**config.mk**
```make
export PLATFORM = asap7
export DESIGN_NAME = fibo_request_arbiter
export DESIGN_NICKNAME = d
export VERILOG_FILES = /design/src/rtl/fibo_request_arbiter.sv
export SDC_FILE = /design/constraint.sdc
export NUM_CORES = 1
export LEC_CHECK = 0
export BUFFER_PORTS_ARGS = -buffer_cell BUFx3_ASAP7_75t_R
export CORE_MARGIN = 2.5
export CORE_UTILIZATION = 50
export CORNER = TC
export CTS_CLUSTER_SIZE = 24
export DETAILED_ROUTE_END_ITERATION = 8
export PLACE_DENSITY_LB_ADDON = 0.25
export SLEW_MARGIN = 20
export SYNTH_ARGS = -nofsm -noshare
export SYNTH_HDL_FRONTEND = slang
export SYNTH_SLANG_ARGS = --single-unit
```
**constraint.sdc**
```tcl
# times in ps, capacitances in fF
create_clock -name clk -period 1040 [get_ports clk]
set_input_delay 156 -clock clk [delete_from_list [all_inputs] [get_ports clk]]
set_output_delay 156 -clock clk [all_outputs]
set_load 2 [all_outputs]
```
**src/rtl/fibo_request_arbiter.sv**
```systemverilog
// fibo_request_arbiter
//
// Shares one Fibonacci engine between NUM_REQ requesters. Pending requests
// are granted round-robin. Indices 0 and 1 are answered locally, and indices
// above MAX_N are rejected without using the engine. All other jobs go to the
// engine through a start/done handshake. If the engine hangs, a timeout
// pulses the engine reset and the job is answered with an error.
//
// Ports
//   clk           rising-edge clock
//   reset         synchronous, active-high reset
//   req           per-requester request level
//   req_n         packed 5-bit indices, requester i uses [5i+4:5i]
//   ack           one-hot, one-cycle pulse to the served requester
//   result        Fibonacci value, valid while result_valid is high
//   result_valid  one-cycle pulse, coincident with ack
//   error         qualifies result_valid: rejected index or engine timeout
//   busy          high whenever a job is outstanding
//   eng_input_s   index driven to the engine
//   eng_begin     one-cycle engine start pulse
//   eng_reset_n   active-low engine reset
//   eng_done      engine completion level (only its rising edge counts)
//   eng_fibo_out  engine result
module fibo_request_arbiter #(
  parameter int NUM_REQ        = 4,
  parameter int MAX_N          = 24,
  parameter int TIMEOUT        = 64,
  parameter int ENG_RST_CYCLES = 2
) (
  input  logic                 clk,
  input  logic                 reset,
  input  logic [NUM_REQ-1:0]   req,
  input  logic [NUM_REQ*5-1:0] req_n,
  output logic [NUM_REQ-1:0]   ack,
  output logic [15:0]          result,
  output logic                 result_valid,
  output logic                 error,
  output logic                 busy,
  output logic [4:0]           eng_input_s,
  output logic                 eng_begin,
  output logic                 eng_reset_n,
  input  logic                 eng_done,
  input  logic [15:0]          eng_fibo_out
);

  localparam int IDW  = (NUM_REQ > 1) ? $clog2(NUM_REQ) : 1;
  localparam int CMAX = (TIMEOUT > ENG_RST_CYCLES) ? TIMEOUT : ENG_RST_CYCLES;
  localparam int CW   = $clog2(CMAX + 1);

  typedef enum logic [2:0] {
    S_IDLE,
    S_ISSUE,
    S_WAIT,
    S_RECOVER,
    S_RESP
  } state_e;

  state_e             state_q, state_d;
  logic [IDW-1:0]     ptr_q, ptr_d;
  logic [IDW-1:0]     id_q, id_d;
  logic [CW-1:0]      cnt_q, cnt_d;
  logic               done_prev_q;

  logic [NUM_REQ-1:0] ack_q, ack_d;
  logic [15:0]        result_q, result_d;
  logic               rv_q, rv_d;
  logic               err_q, err_d;
  logic               busy_q, busy_d;
  logic [4:0]         eng_in_q, eng_in_d;
  logic               eng_begin_q, eng_begin_d;
  logic               eng_rstn_q, eng_rstn_d;

  // Round-robin scan starting at ptr_q, wrapping at NUM_REQ.
  logic               grant_found;
  logic [IDW-1:0]     grant_id;
  logic [IDW:0]       scan_idx;

  always_comb begin
    grant_found = 1'b0;
    grant_id    = '0;
    scan_idx    = '0;
    for (int unsigned k = 0; k < NUM_REQ; k++) begin
      scan_idx = {1'b0, ptr_q} + (IDW+1)'(k);
      if (scan_idx >= (IDW+1)'(NUM_REQ)) begin
        scan_idx = scan_idx - (IDW+1)'(NUM_REQ);
      end
      if (!grant_found && req[scan_idx[IDW-1:0]]) begin
        grant_found = 1'b1;
        grant_id    = scan_idx[IDW-1:0];
      end
    end
  end

  // Index of the granted requester.
  logic [4:0] n_sel;

  always_comb begin
    n_sel = '0;
    for (int unsigned k = 0; k < NUM_REQ; k++) begin
      if (grant_id == IDW'(k)) begin
        n_sel = req_n[5*k +: 5];
      end
    end
  end

  // Pointer value after serving id_q.
  logic [IDW:0] ptr_next;

  always_comb begin
    ptr_next = {1'b0, id_q} + (IDW+1)'(1);
    if (ptr_next >= (IDW+1)'(NUM_REQ)) begin
      ptr_next = '0;
    end
  end

  wire done_rise = eng_done && !done_prev_q;

  // Outputs are registered: each output's next value is derived from the
  // state being entered, so an output is valid in the same cycle as its state.
  always_comb begin
    state_d     = state_q;
    ptr_d       = ptr_q;
    id_d        = id_q;
    cnt_d       = cnt_q;
    ack_d       = '0;
    result_d    = result_q;
    rv_d        = 1'b0;
    err_d       = 1'b0;
    eng_in_d    = eng_in_q;
    eng_begin_d = 1'b0;

    case (state_q)
      S_IDLE: begin
        if (grant_found) begin
          id_d = grant_id;
          if (n_sel > 5'(MAX_N)) begin
            state_d  = S_RESP;
            result_d = '0;
            err_d    = 1'b1;
          end else if (n_sel <= 5'd1) begin
            state_d  = S_RESP;
            result_d = {15'b0, n_sel[0]};
          end else begin
            state_d     = S_ISSUE;
            eng_in_d    = n_sel;
            eng_begin_d = 1'b1;
          end
        end
      end

      S_ISSUE: begin
        cnt_d   = '0;
        state_d = S_WAIT;
      end

      S_WAIT: begin
        // A completion edge wins over a simultaneous timeout.
        if (done_rise) begin
          state_d  = S_RESP;
          result_d = eng_fibo_out;
        end else if (cnt_q == CW'(TIMEOUT - 1)) begin
          state_d = S_RECOVER;
          cnt_d   = '0;
        end else begin
          cnt_d = cnt_q + CW'(1);
        end
      end

      S_RECOVER: begin
        if (cnt_q == CW'(ENG_RST_CYCLES - 1)) begin
          state_d  = S_RESP;
          result_d = '0;
          err_d    = 1'b1;
        end else begin
          cnt_d = cnt_q + CW'(1);
        end
      end

      S_RESP: begin
        ptr_d   = ptr_next[IDW-1:0];
        state_d = S_IDLE;
      end

      default: begin
        state_d = S_IDLE;
      end
    endcase

    rv_d = (state_d == S_RESP);
    if (rv_d) begin
      ack_d[id_d] = 1'b1;
    end
    busy_d     = (state_d != S_IDLE);
    eng_rstn_d = (state_d != S_RECOVER);
  end

  always_ff @(posedge clk) begin
    // Sampled through reset so a level left high by the engine is stale.
    done_prev_q <= eng_done;
    if (reset) begin
      state_q     <= S_IDLE;
      ptr_q       <= '0;
      id_q        <= '0;
      cnt_q       <= '0;
      ack_q       <= '0;
      result_q    <= '0;
      rv_q        <= 1'b0;
      err_q       <= 1'b0;
      busy_q      <= 1'b0;
      eng_in_q    <= '0;
      eng_begin_q <= 1'b0;
      eng_rstn_q  <= 1'b0;
    end else begin
      state_q     <= state_d;
      ptr_q       <= ptr_d;
      id_q        <= id_d;
      cnt_q       <= cnt_d;
      ack_q       <= ack_d;
      result_q    <= result_d;
      rv_q        <= rv_d;
      err_q       <= err_d;
      busy_q      <= busy_d;
      eng_in_q    <= eng_in_d;
      eng_begin_q <= eng_begin_d;
      eng_rstn_q  <= eng_rstn_d;
    end
  end

  assign ack          = ack_q;
  assign result       = result_q;
  assign result_valid = rv_q;
  assign error        = err_q;
  assign busy         = busy_q;
  assign eng_input_s  = eng_in_q;
  assign eng_begin    = eng_begin_q;
  assign eng_reset_n  = eng_rstn_q;

endmodule

```
==> flow_summary.json <==
{
  "r2r_start": "ptr_q[1]$_SDFFE_PP0P_",
  "io-pin-count": 73,
  "vias": 2767,
  "reg2reg_depth": 9,
  "wirelength_um": 790,
  "first_pass_iters": 3,
  "max_freq_ghz": 1.96,
  "drtAntennaViolNets": 0,
  "core-area_um2": 68.2,
  "io_buffers": 72,
  "grt_pass1_vias": 2577,
  "routedLengthm2_um": 288,
  "dieHeight_um": 13.5,
  "whs_path_depth": 2,
  "top_layer": "M5",
  "hp-start": "cnt_q[4]$_SDFFE_PP0P_",
  "drt_iter0_drc": 60,
  "num_antenna_cells": 0,
  "critPathLaunchType": "input port",
  "gp_congestion": 0.541,
  "synth_top_cell_by_area": "DFFHQNx1",
  "p_per_area_mw_per_mm2": 4620,
  "grt_overflow": 0,
  "cpPeakStageDelay_ps": 53,
  "p_leak_nw": 41.5,
  "seq_area_um2": 12.8,
  "cts_hold_buffers": 0,
  "wl_m4_um": 69,
  "synth_top_area_share_pct": 35.5,
  "layout-drive-gt1-share_pct": 43.6,
  "place_area_um2": 42.6,
  "comb_power_share_pct": 50.6,
  "cts_resized": 0,
  "cp-startpoint": "req[0]",
  "finalSetupViolCount": 0,
  "crit_path_end_kind": "flop",
  "fin_skew_ps": 5.08,
  "ys_warn_count": 1,
  "area.growth.synth_to_final_pct": 19.6,
  "grt_pass1_wl_mm": 1.22,
  "tightest_slew_ps": 216,
  "hpwlAfterDp_um": 644,
  "post-route-period-util_pct": 49.0,
  "synth_area_per_cell_um2": 0.120,
  "fp.dieW_um": 13.5,
  "path_cells": "BUFx3 > AND3x1 > AO221x1 > OR3x1 > AND3x1 > OR4x1 > OR3x1 > OA22x2 > NAND2x2 > AND4x1",
  "drcViolationCount": 0,
  "grtUsageTotal_pct": 5.13,
  "die-area_um2": 182,
  "cp.buffers_inverters": 1,
  "cp_num_cells": 10,
  "hold_path.class": "flop to flop",
  "pre_cts_ws_ps": 473,
  "final-max-slew-violation-count": 0,
  "crit_slowest_cell": "NAND2x2",
  "synth_area_um2": 36.1,
  "cts_max_level": 2,
  "rsz0062_at_grt": "false",
  "intPower_mw": 0.123,
  "yosysSeqAreaShare_pct": 35.5,
  "clk_pin_slew_ps": 37,
  "yosysUniqueCellTypes": 32,
  "power.share.clock_pct": 12.3,
  "cts_setup_buffers": 0,
  "tritoncts": "done",
  "row_count": 30,
  "status": "finished clean",
  "synthCells": 300,
  "synth_flop_cell": "DFFHQNx1",
  "fin_hold_ws_ps": 74.0,
  "wl_m3_um": 354,
  "p_sw_share_pct": 38.4,
  "start_util_pct": 53.0,
  "tns_ps": 0,
  "critPathMaxFanout": 22,
  "post-synth-top-count-cell": "INVx1",
  "critPathKind": "input port to flop",
  "fin_ws_ps": 530,
  "critPathTopFamily": "simple AND/OR/NAND/NOR gates",
  "root_buffer": "BUFx2",
  "final_area_um2": 43.2,
  "hold_viol_final": 0,
  "wl_per_cell_um": 1.87,
  "vias_per_cell": 6.56,
  "yosys_register_bits": 44,
  "nFillCells": 392,
  "layout.nets": 405,
  "layout_min_cycle_time_ps": 510,
  "cp.required_ps": 1078,
  "cap_violations": 0,
  "multi_input_area_um2": 19.7,
  "pwr-share-seq_pct": 37.0,
  "cts_buffers": 5,
  "p_sw_mw": 0.0767,
  "cts_sinks": 44,
  "reg2reg_setup_slack_ps": 565,
  "timing.slew.headroom_pct": 32.5,
  "syn-num-nets": 343,
  "ys_top_cells_by_count": "INVx1, DFFHQNx1, AND2x2, AND4x1, AO21x1",
  "clkLatencyLatePin_ps": 54,
  "ir_drop_mv": 1.42,
  "cts.path.max_buffers": 2,
  "synthTopCellsByArea": "DFFHQNx1, AND2x2, AND4x1, INVx1, AO21x1",
  "cp.arrival_ps": 548,
  "ys_async_sr_fraction_pct": 0,
  "grt_max_degree": 36
}
==> final timing paths <==
path,to
hold / removal,cnt_q[4]$_SDFFE_PP0P_
hold reg to reg,cnt_q[4]$_SDFFE_PP0P_
setup / recovery,ack[2]$_SDFF_PP0_
setup reg to reg,ack[2]$_SDFF_PP0_
==> worst reg2reg max path: cells and delay by family (launching register included) <==
family             cells  stage delay, ps
AOI/OAI and AO/OA      2              98
DFF                    1              81
and+or+nand+nor        7             284
==> layer usage <==
metal / up-vias / track usage (%)
M1: 1149 / -
M2: 1402 / 10.6
M3: 148 / 9.41
M4: 68 / 2.08
M5: 0 / 3.10
M6: 0 / 0
M7: - / 0
==> metrics by stage <==
step	util, %	total power, mW	std cells
after floorplan	-	0.168	300
after global placement	62.4	0.177	415
after detailed placement	62.4	0.178	415
after CTS	63.4	0.201	422
after global routing	63.4	0.208	422
final	63.4	0.200	422
==> area by class of cell <==
class / count / area share, %
clock buffer: 7 / 1.48
sequential: 44 / 29.7
tap: 60 / 4.05
inverter: 45 / 4.55
multi-input combinational: 194 / 45.7
timing repair buffer: 72 / 14.6
==> logic make-up after synthesis <==
family                 Yosys count  synth area share [%]
buffers and inverters           62                  9.88
XOR/XNOR                         2                 0.887
AO/OA/AOI/OAI                   74                  23.4
AND/OR/NAND/NOR                118                  30.4
flip-flops                      44                  35.5
==> power by group through the flow <==
stage	registers, mW	clock network [mW]	logic [mW]
global placement	0.0763	0	0.101
floorplan	0.0736	0	0.0940
finish	0.0739	0.0246	0.101
CTS	0.0739	0.0250	0.102
global route	0.0746	0.0267	0.107
detailed placement	0.0763	0	0.101
==> registers in the layout, summed over array words and instances, names as in the netlist <==
register / cells
done_prev_q: 1
cnt_q: 7
result: 16
eng_reset_n: 1
state_q: 3
ptr_q: 2
eng_input_s: 5
busy: 1
eng_begin: 1
id_q: 2
ack: 4
error: 1
==> placed cells by master (no fill, tap or decap) <==
cell type,Yosys,final
AND3x2,2,2
OR4x1,6,6
AO21x1,18,18
AO221x1,2,2
NAND2x2,1,1
OA31x2,4,4
AOI221x1,1,1
XNOR2x2,1,1
AO32x1,1,1
XOR2x2,1,1
INVx1,45,45
AND3x1,16,16
NOR2x1,11,11
BUFx3,1,72
OA22x2,1,1
NOR2x2,1,1
OAI21x1,3,3
OA211x2,10,10
OR2x2,1,1
AND2x2,32,32
OR3x1,11,11
AND4x1,24,24
AO21x2,10,10
AOI211x1,2,2
NAND3x1,1,1
BUFx10,0,1
OA21x2,15,15
NAND2x1,12,12
BUFx2,10,6
AOI21x1,7,7
DFFHQNx1,44,44
No activity file was read; power rests on OpenSTA's default activity.
